==> config.mk <==
export PLATFORM = ihp-sg13g2
export DESIGN_NAME = sprite_layer_mixer
export DESIGN_NICKNAME = d
export VERILOG_FILES = /design/src/rtl/sprite_layer_mixer.sv
export SDC_FILE = /design/constraint.sdc
export NUM_CORES = 1
export LEC_CHECK = 0
export ABC_AREA = 1
export BUFFER_PORTS_ARGS = -buffer_cell sg13g2_buf_2
export CAP_MARGIN = 20
export CORE_MARGIN = 22
export CORE_UTILIZATION = 35
export DETAILED_ROUTE_END_ITERATION = 10
export PLACE_DENSITY = 0.55
export RECOVER_POWER = 100
export SLEW_MARGIN = 20
export SYNTH_ARGS = -nofsm -noshare
export SYNTH_HDL_FRONTEND = slang
export SYNTH_SLANG_ARGS = --single-unit
==> constraint.sdc <==
create_clock -name clk25 -period 7.5 [get_ports clk25]
set_input_delay 1.5 -clock clk25 [delete_from_list [all_inputs] [get_ports clk25]]
set_output_delay 1.5 -clock clk25 [all_outputs]
set_load 0.005 [all_outputs]
==> src/rtl/sprite_layer_mixer.sv <==
// sprite_layer_mixer: N-layer sprite compositor in front of the VGA pins.
// Two-stage pipeline: stage 1 gates layers and registers the inputs, stage 2
// picks the lowest-index drawing layer and expands colour to 4 bits/channel.
// Syncs travel through the same two registers so they stay aligned with colour.
// Overlap flags are accumulated per frame and published at the start of vsync.
// Optional feature macro: MIXER_HIT_FLASH_EN (winning layers with a set hit
// bit are drawn white for the frame following publication).
module sprite_layer_mixer #(
    parameter int                   LAYERS          = 16,
    parameter int                   CH_BITS         = 1,
    parameter bit                   SYNC_ACTIVE_LOW = 1'b1,
    parameter int                   FRAME_W         = 16,
    parameter logic [3*CH_BITS-1:0] BG_RGB          = '0
) (
    input  logic                          clk25,
    input  logic                          rst,
    input  logic [LAYERS-1:0]             layer_valid,
    input  logic [LAYERS-1:0]             layer_enable,
    input  logic [3*CH_BITS*LAYERS-1:0]   layer_rgb,
    input  logic                          video_on_in,
    input  logic                          hsync_in,
    input  logic                          vsync_in,
    output logic [3:0]                    vga_r,
    output logic [3:0]                    vga_g,
    output logic [3:0]                    vga_b,
    output logic                          hsync_out,
    output logic                          vsync_out,
    output logic [LAYERS-1:0]             hit_mask,
    output logic                          frame_tick,
    output logic [FRAME_W-1:0]            frame_count
);

    localparam logic IDLE_LVL = SYNC_ACTIVE_LOW;

    typedef enum logic {
        ST_ACCUMULATE = 1'b0,
        ST_PUBLISH    = 1'b1
    } frame_state_t;

    // Replicate a CH_BITS channel value across 4 output bits.
    function automatic logic [3:0] expand(input logic [CH_BITS-1:0] c);
        logic [3:0] e;
        for (int b = 0; b < 4; b++) begin
            e[b] = c[b % CH_BITS];
        end
        return e;
    endfunction

    logic [LAYERS-1:0]           w_g;
    logic                        w_multi;
    logic [LAYERS-1:0]           w_contrib;
    logic                        w_boundary;

    logic [LAYERS-1:0]           r_g_p1;
    logic [3*CH_BITS*LAYERS-1:0] r_rgb_p1;
    logic                        r_von_p1;
    logic                        r_hs_p1;
    logic                        r_vs_p1;

    logic                        w_any;
    logic [3*CH_BITS-1:0]        w_sel_rgb;
    logic [3*CH_BITS-1:0]        w_pix;
    logic                        w_flash;
    logic [11:0]                 w_col;

    logic [LAYERS-1:0]           r_acc;
    frame_state_t                r_state;
    frame_state_t                w_state_nxt;

    // Stage-1 gating, overlap detection and frame-boundary detection.
    always_comb begin
        w_g        = layer_valid & layer_enable & {LAYERS{video_on_in}};
        w_multi    = |(w_g & (w_g - LAYERS'(1)));
        w_contrib  = w_multi ? w_g : '0;
        w_boundary = (vsync_in != IDLE_LVL) && (r_vs_p1 == IDLE_LVL);
    end

    // ---- stage 1 boundary: register gated layers, colours and syncs ----
    always_ff @(posedge clk25 or posedge rst) begin
        if (rst) begin
            r_g_p1   <= '0;
            r_rgb_p1 <= '0;
            r_von_p1 <= 1'b0;
            r_hs_p1  <= 1'b0;
            r_vs_p1  <= 1'b0;
        end else begin
            r_g_p1   <= w_g;
            r_rgb_p1 <= layer_rgb;
            r_von_p1 <= video_on_in;
            r_hs_p1  <= hsync_in;
            r_vs_p1  <= vsync_in;
        end
    end

    // Priority select: lowest-index gated layer wins.
    always_comb begin
        w_any     = 1'b0;
        w_sel_rgb = '0;
`ifdef MIXER_HIT_FLASH_EN
        w_flash   = 1'b0;
`endif
        for (int i = LAYERS - 1; i >= 0; i--) begin
            if (r_g_p1[i]) begin
                w_any     = 1'b1;
                w_sel_rgb = r_rgb_p1[3*CH_BITS*i +: 3*CH_BITS];
`ifdef MIXER_HIT_FLASH_EN
                w_flash   = hit_mask[i];
`endif
            end
        end
`ifndef MIXER_HIT_FLASH_EN
        w_flash = 1'b0;
`endif
    end

    // Colour choice, expansion, flash override and blanking.
    always_comb begin
        w_pix = w_any ? w_sel_rgb : BG_RGB;
        w_col = {expand(w_pix[3*CH_BITS-1 -: CH_BITS]),
                 expand(w_pix[2*CH_BITS-1 -: CH_BITS]),
                 expand(w_pix[CH_BITS-1:0])};
        if (w_any && w_flash) begin
            w_col = 12'hFFF;
        end
        if (!r_von_p1) begin
            w_col = 12'h000;
        end
    end

    // ---- stage 2 boundary: register composited colour and delayed syncs ----
    always_ff @(posedge clk25 or posedge rst) begin
        if (rst) begin
            vga_r     <= 4'h0;
            vga_g     <= 4'h0;
            vga_b     <= 4'h0;
            hsync_out <= IDLE_LVL;
            vsync_out <= IDLE_LVL;
        end else begin
            vga_r     <= w_col[11:8];
            vga_g     <= w_col[7:4];
            vga_b     <= w_col[3:0];
            hsync_out <= r_hs_p1;
            vsync_out <= r_vs_p1;
        end
    end

    // Frame state register: PUBLISH lasts exactly the cycle after a boundary.
    always_ff @(posedge clk25 or posedge rst) begin
        if (rst) begin
            r_state <= ST_ACCUMULATE;
        end else begin
            r_state <= w_state_nxt;
        end
    end

    // Frame next-state: publish whenever a vsync pulse starts.
    always_comb begin
        w_state_nxt = w_boundary ? ST_PUBLISH : ST_ACCUMULATE;
    end

    // Frame outputs: tick is high only while in PUBLISH.
    always_comb begin
        frame_tick = (r_state == ST_PUBLISH);
    end

    // Overlap accumulator, published mask and frame counter.
    always_ff @(posedge clk25 or posedge rst) begin
        if (rst) begin
            r_acc       <= '0;
            hit_mask    <= '0;
            frame_count <= '0;
        end else if (w_boundary) begin
            // The boundary cycle's own overlap belongs to the frame being closed.
            hit_mask    <= r_acc | w_contrib;
            r_acc       <= '0;
            frame_count <= frame_count + FRAME_W'(1);
        end else begin
            r_acc       <= r_acc | w_contrib;
        end
    end

endmodule
==> ihp-sg13g2_excerpts/config.mk <==
# From ihp-sg13g2/config.mk (excerpt)
# A value set with ?= is a default, which the design's own settings replace.
export DONT_USE_CELLS += \
sg13g2_lgcp_1 \
sg13g2_sighold \
sg13g2_slgcp_1 \
sg13g2_dfrbp_2
export IO_PLACER_V ?= Metal2
export IO_PLACER_H ?= Metal3
export CORE_MARGIN ?= 17.5
export PLACE_DENSITY ?= 0.65
export MIN_ROUTING_LAYER    ?= Metal2
export MAX_ROUTING_LAYER    ?= Metal5
==> ihp-sg13g2_excerpts/tech.lef <==
# From ihp-sg13g2/lef/sg13g2_tech.lef (excerpt)
LAYER Metal1
  TYPE ROUTING ;
  DIRECTION HORIZONTAL ;
  PITCH 0.42 ;
  WIDTH 0.16 ;
END Metal1
LAYER Metal2
  TYPE ROUTING ;
  DIRECTION VERTICAL ;
  PITCH 0.48 ;
  WIDTH 0.20 ;
END Metal2
LAYER Metal3
  TYPE ROUTING ;
  DIRECTION HORIZONTAL ;
  PITCH 0.42 ;
  WIDTH 0.20 ;
END Metal3
LAYER Metal4
  TYPE ROUTING ;
  DIRECTION VERTICAL ;
  PITCH 0.48 ;
  WIDTH 0.20 ;
END Metal4
LAYER Metal5
  TYPE ROUTING ;
  DIRECTION HORIZONTAL ;
  PITCH 0.42 ;
  WIDTH 0.20 ;
END Metal5
# From ihp-sg13g2/lef/sg13g2_stdcell.lef (excerpt)
SITE CoreSite
  CLASS CORE ;
  SIZE 0.48 BY 3.78 ;
END CoreSite
==> ihp-sg13g2_excerpts/setRC.tcl <==
# From ihp-sg13g2/setRC.tcl (excerpt)
# Resistance in kohm and capacitance in pF, per um of wire. Final timing uses extracted values instead.
set_layer_rc -layer Metal2 -resistance 2.53519E-03 -capacitance 1.69121E-04
set_layer_rc -layer Metal3 -resistance 1.54329E-03 -capacitance 1.82832E-04
set_layer_rc -layer Metal4 -resistance 6.31424E-04 -capacitance 1.66454E-04
set_layer_rc -layer Metal5 -resistance 6.84051E-04 -capacitance 8.57431E-05
set_wire_rc -signal -resistance 2.07259E-03 -capacitance 1.73072E-04
set_wire_rc -clock -resistance 2.48603E-03 -capacitance 1.44812E-04
==> ihp-sg13g2_excerpts/cells.lib <==
/* An excerpt, not the whole library; the values are those that the flow read. It holds, for a
   selection of cell families, the type with the most instances after synthesis (run 1). It also
   covers part of the worst setup path after synthesis (run 1). Some of that path's arcs have their
   delay table, with only the index points near the path's slews and loads. The other tables are
   samples, cut to their first index points. Everything else is left out. */
/* ihp-sg13g2/lib/sg13g2_stdcell_typ_1p20V_25C.lib */
library (sg13g2_stdcell_typ_1p20V_25C) {
  delay_model : table_lookup;
  capacitive_load_unit (1,pf);
  leakage_power_unit : "1pW";
  time_unit : "1ns";
  voltage_unit : "1V";
  nom_temperature : 25;
  nom_voltage : 1.2;
  operating_conditions (sg13g2_stdcell_typ_1p20V_25C) {
    process : 1;
    temperature : 25;
    voltage : 1.2;
  }
  lu_table_template (TIMING_DELAY_7x7ds1) {
    variable_1 : input_net_transition;
    variable_2 : total_output_net_capacitance;
  }
  power_lut_template (passive_POWER_7x1ds1) {
    variable_1 : input_transition_time;
  }
  cell (sg13g2_buf_8) {
    area : 23.5872;
    pin (X) {
      direction : "output";
      function : "A";
      timing () {
        related_pin : "A";
        timing_sense : positive_unate;
        timing_type : combinational;
        cell_fall (TIMING_DELAY_7x7ds1) {
          index_1 ("0.0186, 0.0966");
          index_2 ("0.001, 0.1872");
          values ( \
            "0.0630408, 0.128584", \
            "0.100198, 0.166951" \
          );
        }
      }
    }
    pin (A) {
      direction : "input";
      capacitance : 0.00856578;
      rise_capacitance : 0.00870885;
      fall_capacitance : 0.00842272;
    }
  }
  cell (sg13g2_dfrbpq_1) {
    area : 48.9888;
    cell_leakage_power : 510.516;
    pin (Q) {
      direction : "output";
      function : "IQ";
    }
    pin (CLK) {
      direction : "input";
      capacitance : 0.00276968;
      rise_capacitance : 0.00296935;
      fall_capacitance : 0.00253673;
      internal_power () {
        rise_power (passive_POWER_7x1ds1) {
          index_1 ("0.0186, 0.0966");
          values ( \
            "0.0110468, 0.0106605" \
          );
        }
      }
    }
    pin (D) {
      direction : "input";
      capacitance : 0.00141962;
      rise_capacitance : 0.00140953;
      fall_capacitance : 0.00142972;
    }
    pin (RESET_B) {
      direction : "input";
      capacitance : 0.00508666;
      rise_capacitance : 0.00509659;
      fall_capacitance : 0.00507838;
    }
    ff (IQ,IQN) {
      clear : "RESET_B'";
      clocked_on : "CLK";
      next_state : "D";
    }
  }
  cell (sg13g2_inv_1) {
    area : 5.4432;
    cell_leakage_power : 63.0032;
    pin (Y) {
      direction : "output";
      function : "!(A)";
    }
    pin (A) {
      direction : "input";
      capacitance : 0.00286745;
      rise_capacitance : 0.0029192;
      fall_capacitance : 0.00281571;
    }
  }
  cell (sg13g2_nand2_1) {
    area : 7.2576;
    cell_leakage_power : 81.2456;
    pin (Y) {
      direction : "output";
      function : "!(A*B)";
      timing () {
        related_pin : "A";
        timing_sense : negative_unate;
        timing_type : combinational;
        cell_rise (TIMING_DELAY_7x7ds1) {
          index_1 ("0.0186, 0.0966");
          index_2 ("0.001, 0.0234");
          values ( \
            "0.022718, 0.0868603", \
            "0.0437056, 0.129513" \
          );
        }
      }
    }
    pin (A) {
      direction : "input";
      capacitance : 0.00288593;
      rise_capacitance : 0.00292764;
      fall_capacitance : 0.00284422;
    }
    pin (B) {
      direction : "input";
      capacitance : 0.00297812;
      rise_capacitance : 0.00309603;
      fall_capacitance : 0.0028602;
    }
  }
  cell (sg13g2_nand2_2) {
    area : 10.8864;
    pin (Y) {
      direction : "output";
      function : "!(A*B)";
      timing () {
        related_pin : "A";
        timing_sense : negative_unate;
        timing_type : combinational;
        cell_rise (TIMING_DELAY_7x7ds1) {
          index_1 ("0.0186, 0.0966, 0.174");
          index_2 ("0.001, 0.0468");
          values ( \
            "0.0204448, 0.0866931", \
            "0.0389719, 0.129352", \
            "0.0479238, 0.162963" \
          );
        }
      }
    }
    pin (A) {
      direction : "input";
      capacitance : 0.00559162;
      rise_capacitance : 0.00568422;
      fall_capacitance : 0.00549903;
    }
    pin (B) {
      direction : "input";
      capacitance : 0.00571313;
      rise_capacitance : 0.00595231;
      fall_capacitance : 0.00547395;
    }
  }
  cell (sg13g2_nand4_1) {
    area : 10.8864;
    pin (Y) {
      direction : "output";
      function : "!(A*B*C*D)";
      timing () {
        related_pin : "A";
        timing_sense : negative_unate;
        timing_type : combinational;
        cell_fall (TIMING_DELAY_7x7ds1) {
          index_1 ("0.0186, 0.0966, 0.174, 0.3294");
          index_2 ("0.001, 0.0234, 0.039");
          values ( \
            "0.0571422, 0.23621, 0.358715", \
            "0.0832838, 0.269501, 0.392465", \
            "0.101703, 0.302745, 0.426483", \
            "0.128065, 0.362824, 0.492718" \
          );
        }
      }
    }
    pin (A) {
      direction : "input";
      capacitance : 0.00287103;
      rise_capacitance : 0.00290247;
      fall_capacitance : 0.00283958;
    }
    pin (B) {
      direction : "input";
      capacitance : 0.00301034;
      rise_capacitance : 0.00310698;
      fall_capacitance : 0.00291369;
    }
    pin (C) {
      direction : "input";
      capacitance : 0.00302907;
      rise_capacitance : 0.00313842;
      fall_capacitance : 0.00291972;
    }
    pin (D) {
      direction : "input";
      capacitance : 0.00299934;
      rise_capacitance : 0.00312127;
      fall_capacitance : 0.00287742;
    }
  }
  cell (sg13g2_nor2_1) {
    area : 7.2576;
    pin (Y) {
      direction : "output";
      function : "!(A+B)";
      timing () {
        related_pin : "B";
        timing_sense : negative_unate;
        timing_type : combinational;
        cell_rise (TIMING_DELAY_7x7ds1) {
          index_1 ("0.0966, 0.174, 0.3294");
          index_2 ("0.001, 0.0234");
          values ( \
            "0.0583183, 0.203188", \
            "0.0706742, 0.236449", \
            "0.0875366, 0.294866" \
          );
        }
      }
    }
    pin (A) {
      direction : "input";
      capacitance : 0.00304068;
      rise_capacitance : 0.00301218;
      fall_capacitance : 0.00306918;
    }
    pin (B) {
      direction : "input";
      capacitance : 0.00291906;
      rise_capacitance : 0.00299277;
      fall_capacitance : 0.00284534;
    }
  }
  cell (sg13g2_nor2b_1) {
    area : 9.072;
    pin (Y) {
      direction : "output";
      function : "!(A+!B_N)";
      timing () {
        related_pin : "B_N";
        timing_sense : positive_unate;
        timing_type : combinational;
        cell_rise (TIMING_DELAY_7x7ds1) {
          index_1 ("0.0186, 0.0966");
          index_2 ("0.001, 0.0234, 0.039");
          values ( \
            "0.0718906, 0.203199, 0.292994", \
            "0.105429, 0.236985, 0.327056" \
          );
        }
      }
    }
    pin (A) {
      direction : "input";
      capacitance : 0.00292348;
      rise_capacitance : 0.00299738;
      fall_capacitance : 0.00284958;
    }
    pin (B_N) {
      direction : "input";
      capacitance : 0.00226593;
      rise_capacitance : 0.00229613;
      fall_capacitance : 0.00223574;
    }
  }
}
# == Yosys cells after proc, flatten, opt, wreduce, memory -nomap -nowiden ==
# Index checks and enable logic that the tools add are counted.
# Widths: inputs -> output; s select.
# word_totals
wordCells,60
reg_bits,130
output_inout_bits,47
in_bits,85
# op_classes
muxes,37
n_reduce_logical,2
n_addsub,2
bitwise_logic,5
# ops
operator,n
$mux 3,17
$and 16x16->16,3
$mux 16,2
$mux 1,17
$add 16x1->16 const B,1
$or 16x16->16,1
$reduce_or 16->1,1
$sub 16x1->16 const B,1
$mux 12,1
$logic_and 1x1->1,1
$not 1->1,1

# == Logic depth before layout (Yosys ltp) ==
# Gate-level depths: netlist (run 1).
# depth
depth_word,18
ltp_mapped,23

# == Least setup slack after synthesis (run 1) ==
# No wires, ideal clock.
# synth_timing
kind,input to register
from,input port video_on_in
to,register hit_mask[11]
path_stages,18
setup_slack_ns,4.520
required_time_ns,7.382
path_buffers,3
arrival_time_ns,2.863
cell_sequence,buf_8 nand3_1 nand2_1 nor3_2 nand4_1 nor3_2 nand3_1 nor2_1 nand2_1 nand2_1 nor2b_1 nand3_1 buf_4 buf_16 nand2_2 nand2_2 nand2_2 nand2_2
# synth_via
elab_chain_len,6
# synth_lines
element,line_no,text
from (decl),20,"input logic video_on_in,"
$and 16x16->16 (*),72,w_g = layer_valid & layer_enable & {LAYERS{video_on_in}};
$sub 16x1->16,73,w_multi = |(w_g & (w_g - LAYERS'(1)));
$and 16x16->16,73,
$reduce_or 16->1,73,
$mux 16 (*),74,w_contrib = w_multi ? w_g : '0;
$or 16x16->16 (*),174,hit_mask <= r_acc | w_contrib;
to (signal assigned),174,
to (decl),28,"output logic [LAYERS-1:0] hit_mask,"
# Mark *: on every way between the ends. The rest lies on a longest branch, timed or not.
# A chain may end at the register's enable or synchronous reset.

# == Worst setup path in the final report (run 1) ==
# layout_timing
from,input port video_on_in
to,register hit_mask[7]
# layout_via
elab_chain_len,6
# layout_lines
element,line_no,text
$and 16x16->16 (*),72,
named net w_g[3],49,logic [LAYERS-1:0] w_g;
$sub 16x1->16,73,
$and 16x16->16 (*),73,
$reduce_or 16->1 (*),73,
$mux 16 (*),74,
$or 16x16->16 (*),174,
# The timed path passes the listed nets; every way through them passes the cells marked *.

# == Use of the excerpt's cells after synthesis (run 1) ==
# synth_cells_by_type
lib_cell,n,total_area_um2
dfrbpq_1,121,5927.6
nand2_1,89,645.9
inv_1,57,310.3
nand2_2,40,435.5
nor2_1,19,137.9
nor2b_1,6,54.4
nand4_1,4,43.5
buf_8,1,23.6
types not in the excerpt (17),142,1435.2
total,479,9013.9

# == Cell delays on the worst setup path before layout (run 1) ==
# No wires, ideal clock.
# synth_launch
kind,input to register
input_arrival_ns,1.5000
# synth_arcs
lib_cell,pins,edge_in_out,input_transition_ns,load_pF,cell_delay_ns
buf_8,A->X,fall->fall,0.0000,0.0247,0.0625
nand3_1,A->Y,fall->rise,0.0242,0.0062,0.0425
nand2_1,B->Y,rise->fall,0.0414,0.0083,0.0736
nor3_2,C->Y,fall->rise,0.0616,0.0088,0.0951
nand4_1,A->Y,rise->fall,0.0969,0.0111,0.1673
nor3_2,C->Y,fall->rise,0.1627,0.0117,0.1350
nand3_1,A->Y,rise->fall,0.1279,0.0085,0.1281
nor2_1,B->Y,fall->rise,0.1089,0.0029,0.0730
nand2_1,A->Y,rise->fall,0.0602,0.0060,0.0655
nand2_1,A->Y,fall->rise,0.0531,0.0023,0.0363
nor2b_1,B_N->Y,rise->rise,0.0296,0.0029,0.0878
nand3_1,A->Y,rise->fall,0.0499,0.0036,0.0702
buf_4,A->X,fall->fall,0.0593,0.0310,0.1029
buf_16,A->X,fall->fall,0.0393,0.0550,0.0826
nand2_2,A->Y,fall->rise,0.0268,0.0087,0.0339
nand2_2,A->Y,rise->fall,0.0385,0.0055,0.0435
nand2_2,A->Y,fall->rise,0.0327,0.0057,0.0310
nand2_2,A->Y,rise->fall,0.0303,0.0014,0.0319
# synth_path_end
arrival_time_ns,2.8626
required_time_ns,7.3821
setup_slack_ns,4.5195

==> metrics.txt, run 1 <==
outcome complete, but fails checks; failing checks fanout limit; synth unique cells 25; HP Class reg -> reg; Mean Syn Cell Area 18.8 um2; CP most frequent cell nand2_1; FMAX between 0.2 and 0.3 GHz; internal power about 0.0016 W; Global Route Usage Sum between 5 and 6%; initial antenna violation count 0; routed vias/inst approximately 5.5; RSZ-0062 raised after global routing false; Req. time, crit path between 7 and 8 ns; Logic pwr share 5.9%; Area Overhead vs Synth 27.9%; Post-synth top flop dfrbpq_1; DP Area ~10000 um2; clk buf depth 3; CTS Root Cell buf_8; I/O pin cnt ~130; Die Y about 200 um; post-CTS setup buffer count 0; flops & latches, synth about 120; DIE WIDTH 204 um; Crit Path Category in -> reg; dpl hpwl about 14000 um; Post-CTS Hold Fix Bufs 0; Syn Inst Count about 480; post-layout util between 40 and 50%; leak pwr approximately 940 nW; synthesized cell area approximately 9000 um2; crit-path cells buf_1, buf_1, and3_1, nor3_1, nand4_1, nor3_1, nand3_1, nor2_1, nand2_1, nand2_1, nor2b_1, nand3_1, buf_1, nand2_1, nand2_1, nand2_2, nand2_2; post-cts sizing count 0; Net Sw Frac between 10% and 20%; 1st-iter DRT viols approximately 160; pin count of the biggest net entering global routing 17; H-tree lvl count 5; Seq pwr share 49.0%; drt pass-1 iters 4; Worst path max stage delay between 0.2 and 0.3 ns; Synth area leaders dfrbpq_1 66%, nand2_1 7.2%, a21oi_1 5.0%; Peak supply drop roughly 2.5 mV; # Taps 0; net switching power 0.000335 W; sequential area share after synthesis 65.8%; Worst-Skew Late Latency roughly 0.37 ns; Metal2 Usage GRT 14.9%; most frequent cells in the layout 121 x dfrbpq_1, 109 x nand2_1, 85 x buf_1; Slew HR around 87%; top cell type's share of synthesized area 65.8%; Worst-path clk slew 0.02 ns; DRC viols 0; CTS Buf Count 49; clock power share 45.1%; # port buffers approximately 130; Worst setup EP type register; type of origin of the critical path primary input; global-route wire length before repair ~28000 um; Detail Route Antenna Nets 0; setup_tns 0 ns; gr ovfl total 0; final setup fails 0; final hold vios 0; Metal4 usage 0%; final period utilization a little under half; Slew @ Worst Pin between 0.3 and 0.4 ns; WL final around 18000 um; Max Slew Vio Count 0; fin nets 755; Tmin final ~3.5 ns; GP Congestion about 0.58; ANT cells 0; CTS tree built; crit path DAT between 3 and 4 ns; largest area contributor in the netlist dfrbpq_1; max-fanout violation count 1; Worst Path Max Fanout 8; synth warn 1; commonest non-fill, non-tap cell in the layout dfrbpq_1; layout cell share with drive strength beyond 1 approximately a fifth; core area around 25000 um2; global routing's busiest layer Metal2; vias in the first global route between 3000 and 4000; area of the die 41800 um2; max-cap violations 0; Post-Syn Nets 564; DR WL/cell between 20 and 30 um; Clock Skew around 0.0046 ns; CP max-delay cell nor3_1; power per cell area 170 nW/um2; Metal3 usage in global routing a little under a tenth; Finished Cell Area between 10000 and 15000 um2; clk sinks about 120; Starting Density 35.4%; Vias 3692; row cnt between 40 and 50
## path summary, 6_finish.rpt
| kind | cells after the start | start | endpoint | slack, ns |
|---|---|---|---|---|
| worst max-delay path | 17 | video_on_in | hit_mask[7] | 4.01 |
| worst min-delay path | 1 | r_hs_p1 | hsync_out | 0.22 |
| worst max register to register | 12 | r_vs_p1 | frame_count[12] | 5.61 |
| worst min register to register | 1 | r_hs_p1 | hsync_out | 0.22 |
| max in group asynchronous | 6 | rst | frame_count[8] | 4.96 |
| min in group asynchronous | 2 | rst | r_rgb_p1[12] | 1.49 |
## Yosys cell counts (5+ instances only)
cell      number
nand2_1       89
nand3_1       31
buf_1         12
xnor2_1        8
nor2_1        19
inv_1         57
nand2b_1       9
a21oi_1       50
nand2_2       40
dfrbpq_1     121
xor2_1         5
nor2b_1        6
o21ai_1       10
## per-stage QoR
stage / cells / worst slack, ns / hold WS [ns] / total power [W]
floorplan: 479 / 3.72 / 0.212 / 0.00104
global placement: 619 / 3.80 / 0.216 / 0.00109
detailed placement: 619 / 3.68 / 0.218 / 0.00110
CTS: 675 / 4.06 / 0.224 / 0.00199
global route: 675 / 3.72 / 0.234 / 0.00203
finish: 675 / 4.01 / 0.222 / 0.00196
## cell families after synthesis
| family | share of synthesized area [%] |
|---|---|
| AOI/OAI and AO/OA | 6.04 |
| xor gates and xnor gates | 2.09 |
| buffers and inverters | 5.90 |
| DFF | 65.8 |
| muxes | 0.201 |
| and+or+nand+nor | 20.0 |
## layout make-up
class | instances | area (um2)
Clock buffer | 49 | 1500
Clock inverter | 7 | 38.1
Fill cell | 1529 | 13900
Inverter | 58 | 316
Multi-Input combinational cell | 282 | 2470
Sequential cell | 121 | 5930
Timing Repair Buffer | 158 | 1280
## flip-flops by register name, indices dropped and copies added, names as in the netlist
name and cells:
r_hs_p1 1, vga_g 1, r_vs_p1 1, vga_r 1, vsync_out 1, r_acc 16, hsync_out 1, r_g_p1 16
r_von_p1 1, r_rgb_p1 48, hit_mask 16, frame_count 16, frame_tick 1, vga_b 1
## layer usage
metal / vias up / wire length [um]
Metal5: - / 0
Metal4: 0 / 126
Metal3: 37 / 7970
Metal2: 1655 / 9890
Metal1: 2000 / -
## worst max-delay path, delay by kind of cell
kind          cells  cell delay, ns
buf+inv           3            0.44
simple gates     14            1.79
## power groups by stage
stage / clock network [W] / registers (W) / logic (W)
2_1_floorplan: 0 / 0.000968 / 0.0000738
3_5_place_dp: 0 / 0.000968 / 0.000130
5_1_grt: 0.000931 / 0.000967 / 0.000132
6_report: 0.000884 / 0.000962 / 0.000115
4_1_cts: 0.000895 / 0.000963 / 0.000131
3_3_place_gp: 0 / 0.000967 / 0.000128
No activity file was read; power rests on OpenSTA's default activity.
==> run 2, diff against run 1 <==
- clock period: 7.5 -> 3.3 ns (I/O delays scaled with it)
==> run 2 against run 1 <==
- the flow still finishes with violations (fanout limit)
- clock skew increased by 0.00059 ns
- die area unchanged
- sequential power increased by 130%
- utilization increased by 0.11 points
- largest cell class unchanged
==> metrics.txt, run 2 (synthesized netlist as in run 1, its figures left out) <==
outcome complete, but fails checks; failing checks fanout limit; Top Layer Used Metal4; RSZ-0062 raised after global routing false; core area around 25000 um2; Worst-path clk slew approximately 0.020 ns; max-fanout violation count 1; CTS Root Cell buf_8; Worst setup EP type register; DRC viols 0; Worst Path Max Fanout 8; Peak supply drop 6.09 mV; H-tree lvl count 5; type of origin of the critical path primary input; Starting Density a little over a third; GP Congestion approximately 0.58; Inst Count DP approximately 620; setup_tns 0 ns; commonest non-fill, non-tap cell in the layout dfrbpq_1; worst path bufs/invs 3; Cell Count, Final, Fillers Out a little under 700; crit-path cells buf_1, buf_1, and3_1, nor3_1, nand4_1, nor3_1, nand3_1, nor2_1, nand2_1, nand2_1, nor2b_1, nand3_1, buf_1, nand2_1, nand2_1, nand2_2, nand2_2; max reg flops 48; vias in the first global route 4053; Die Y 204 um; # Taps 0; final hold vios 0; Worst-Skew Late Latency ~0.36 ns; post-cts sizing count 0; # port buffers 131; fin nets 758; routed vias/inst 5.42; Global Route Usage Sum between 5 and 6%; drt pass-1 iters 4; post-place setup slack 0.543 ns; global-route wire length before repair 27800 um; row cnt 42; I/O pin cnt roughly 130; Clock Skew between 0.005 and 0.006 ns; Slew @ Worst Pin 0.347 ns; Vias about 3700; final period utilization about 77%; CP max-delay cell nor3_1; Crit Path Category in -> reg; layout cell share with drive strength beyond 1 21.4%; 1st-iter DRT viols roughly 170; worst hold slack about 0.22 ns; pin count of the biggest net entering global routing 17; gr ovfl total 0; most frequent cells in the layout 121 x dfrbpq_1, 109 x nand2_1, 85 x buf_1; dpl hpwl approximately 14000 um; FMAX 0.394 GHz; crit path DAT about 2.8 ns; clk buf depth 3; Metal4 Wirelength about 430 um; CTS Buf Count a little under 50; CTS tree built; Post-CTS Hold Fix Bufs 0; initial antenna violation count 0; CP most frequent cell nand2_1; DR WL/cell ~27 um; DIE WIDTH 204 um; leak pwr 940 nW; Biggest register r_rgb_p1; Final WS setup between 0.7 and 0.8 ns; area of the die roughly 42000 um2; clk sinks around 120; post-CTS setup buffer count 0; Tmin final 2.54 ns; routed length on Metal3 slightly below 8000 um; HP Class reg -> reg; Area Overhead vs Synth 28.2%; ANT cells 0; max-cap violations 0; WL final between 15000 and 20000 um; final setup fails 0; power per cell area 385 nW/um2; Worst path max stage delay 0.28 ns; Top delay family on crit path simple AND/OR/NAND/NOR gates; Max Slew Vio Count 0; Total Power 0.00445 W; Detail Route Antenna Nets 0; Slew HR between 80% and 90%; Metal2 WL about 9600 um; Req. time, crit path about 3.5 ns
[run 2: changes by cell type in the layout (fill, tap and decap cells not counted)]
cell,previous run,this run
buf_2,73,76
[run 2: final cells by class]
class                   count  area, um2
inverters                  58        316
multi-input cells         282       2470
flip-flops and latches    121       5930
repair buffers            161       1310
clock buffers              49       1500
clock inverters             7       38.1
fillers                  1535      13900
[run 2: per-layer routing]
layer	track usage [%]	vias up
Metal1	-	2001
Metal5	0	-
Metal4	0.319	0
Metal2	14.6	1630
Metal3	9.50	44
[run 2: report_power, final]
part,internal (W),total [W],switching [W]
sequential,0.00213,0.00219,0.0000547
combinational,0.000120,0.000265,0.000145
clock,0.00144,0.00199,0.000552
total,0.00369,0.00445,0.000752
[run 2: final timing paths]
path	from	to	slack, ns	depth (start not counted)
max in group asynchronous	rst	hit_mask[14]	1.91	5
min in group asynchronous	rst	r_rgb_p1[25]	0.64	2
setup / recovery	video_on_in	hit_mask[7]	0.76	17
setup reg to reg	r_vs_p1	frame_count[12]	1.35	12
hold reg to reg	r_hs_p1	hsync_out	0.22	1
hold / removal	r_hs_p1	hsync_out	0.22	1
[run 2: metrics by stage]
step | cell area, um2 | util (%)
after floorplan | 9010 | -
after global placement | 10200 | 40.1
after global routing | 11600 | 45.4
after CTS | 11800 | 46.2
after detailed placement | 10200 | 40.1
final | 11600 | 45.4
==> run 3, diff against run 2 <==
- PLACE_DENSITY: 0.55 -> 0.57
- clock period: 3.3 -> 2.1 ns (I/O delays scaled with it)
==> run 3 against run 2 <==
- the flow still finishes with violations (fanout limit)
- non-clock buffer count is 20 higher
- global-route usage is 0.098 points lower
- sequential share of layout area is 0.78 points lower
- worst setup slack worse by 0.45 ns
- register-to-register slack worse by 0.86 ns
- critical endpoint unchanged
- largest cell class unchanged
- largest power group unchanged
==> metrics.txt, run 3 (synthesized netlist as in run 1, its figures left out) <==
CTS Buf Count between 40 and 50; vias in the first global route roughly 4000; routed vias/inst around 5.3; storage element area 5930 um2; WL final around 18000 um; clk sinks ~120; DIE WIDTH 204 um; crit path DAT about 2.0 ns; H-tree lvl count 5; CTS tree built; Worst Path Max Fanout 8; commonest non-fill, non-tap cell in the layout dfrbpq_1; Global Route Usage Sum roughly 5.9%; Crit Path Category in -> reg; Peak supply drop ~17 mV; Starting Density 35.4%; worst setup path start video_on_in; Biggest register r_rgb_p1; row cnt 42; CTS Root Cell buf_8; GP Congestion approximately 0.56; ANT cells 0; Seq pwr share 49.1%; Worst setup EP type register; Total Power between 0.006 and 0.007 W; final period utilization 85.2%; clk buf depth 3; failing checks fanout limit; Req. time, crit path approximately 2.4 ns; max-cap violations 0; dpl hpwl 14000 um; Fillers 1517; Area Overhead vs Synth 30.2%; 1st-iter DRT viols 157; Worst-path clk slew approximately 0.02 ns; post-place setup slack -0.0213 ns; Detail Route Antenna Nets 0; gr ovfl total 0; max reg flops 48; drt pass-1 iters 4; FMAX about 0.56 GHz; Worst path max stage delay 0.18 ns; Post-CTS Hold Fix Bufs 0; area occupied by multi-input gates around 2500 um2; layout cell share with drive strength beyond 1 21.6%; post-cts sizing count 0; Vias ~3700; leak pwr 936 nW; Slew HR 90.2%; Clock Skew 0.0124 ns; clock power share between 40% and 50%; Max Slew Vio Count 0; worst path bufs/invs 4; # Taps 0; RSZ-0062 raised after global routing false; CP most frequent cell nand3_1; power per cell area just under 600 nW/um2; Tmin final about 1.8 ns; final hold vios 0; fin nets 778; Final WS setup between 0.3 and 0.4 ns; min-delay src layer_rgb[7]; setup_tns 0 ns; crit-path cells buf_1, buf_1, nand3_1, nand4_1, buf_1, nor3_2, nand3_1, nor3_1, nand3_1, nand2_1, nand3_1, buf_4, nand2_1, nand2_1, nand2_2, nand2_2; I/O pin cnt 132; area of the die around 42000 um2; core area roughly 25000 um2; type of origin of the critical path primary input; Top delay family on crit path simple AND/OR/NAND/NOR gates; CP max-delay cell buf_1; internal power about 0.0058 W; net switching power around 0.0012 W; Net Sw Frac between 15 and 20%; post-CTS setup buffer count 0; HP Class in -> reg; final setup fails 0; # port buffers between 100 and 150; pin count of the biggest net entering global routing 17; max-fanout violation count 1; Logic pwr share 6.1%; Slew @ Worst Pin between 0.2 and 0.25 ns; Die Y slightly above 200 um; initial antenna violation count 0; outcome complete, but fails checks; DR WL/cell around 26 um; Worst-Skew Late Latency approximately 0.37 ns; worst r2r src r_vs_p1; global-route wire length before repair ~27000 um; most frequent cells in the layout 121 x dfrbpq_1, 107 x nand2_1, 105 x buf_1; worst hold slack ~0.14 ns; DRC viols 0
## run 3: cell count changes in the layout (fill, tap and decap cells not counted), sizes merged
cell,previous run,this run
buf,210,230
## run 3: worst register-to-register path, delay by kind of cell (launching register included)
kind / cells / stage delay (ns)
xor gates and xnor gates: 1 / 0.10
DFF: 1 / 0.17
and+or+nand+nor: 10 / 1.20
buffers and inverters: 1 / 0.04
## run 3: final timing paths
| check | to | slack [ns] | cells past startpoint |
|---|---|---|---|
| setup / recovery | hit_mask[7] | 0.31 | 16 |
| hold / removal | r_rgb_p1[7] | 0.14 | 1 |
| min in group asynchronous | hsync_out | 0.46 | 2 |
| setup reg to reg | frame_count[12] | 0.49 | 12 |
| max in group asynchronous | frame_tick | 1.11 | 4 |
| hold reg to reg | hsync_out | 0.23 | 1 |
## run 3: cell type report
| cell class | count | share of cell area (%) |
|---|---|---|
| Timing Repair Buffer | 181 | 12.5 |
| Clock inverter | 7 | 0.325 |
| Sequential cell | 121 | 50.5 |
| Clock buffer | 49 | 12.8 |
| Multi-Input combinational cell | 282 | 21.2 |
| Inverter | 58 | 2.70 |
## run 3: through the flow
step | cell area (um2) | cells | utilization, %
after floorplan | 9020 | 479 | -
final | 11700 | 698 | 46.1
after global placement | 10400 | 642 | 40.8
after global routing | 11700 | 698 | 46.1
after detailed placement | 10400 | 642 | 40.8
after CTS | 11900 | 698 | 46.8
## run 3: per-layer routing
metal   share of wire, %  global-route usage, %  vias up  routed length, um
Metal1                 -                      -     2048                  -
Metal2                56                   15.1     1606              10000
Metal3                42                   8.99       35               7570
Metal4               1.5                      0        0                275
Metal5                 0                      0        -                  0
## run 3: power by group through the flow
| stage | logic [W] | clock network (W) | registers (W) |
|---|---|---|---|
| 2_1_floorplan | 0.000264 | 0 | 0.00344 |
| 6_report | 0.000428 | 0.00313 | 0.00343 |
| 3_3_place_gp | 0.000474 | 0 | 0.00345 |
| 4_1_cts | 0.000484 | 0.00316 | 0.00344 |
| 5_1_grt | 0.000489 | 0.00329 | 0.00345 |
| 3_5_place_dp | 0.000481 | 0 | 0.00346 |
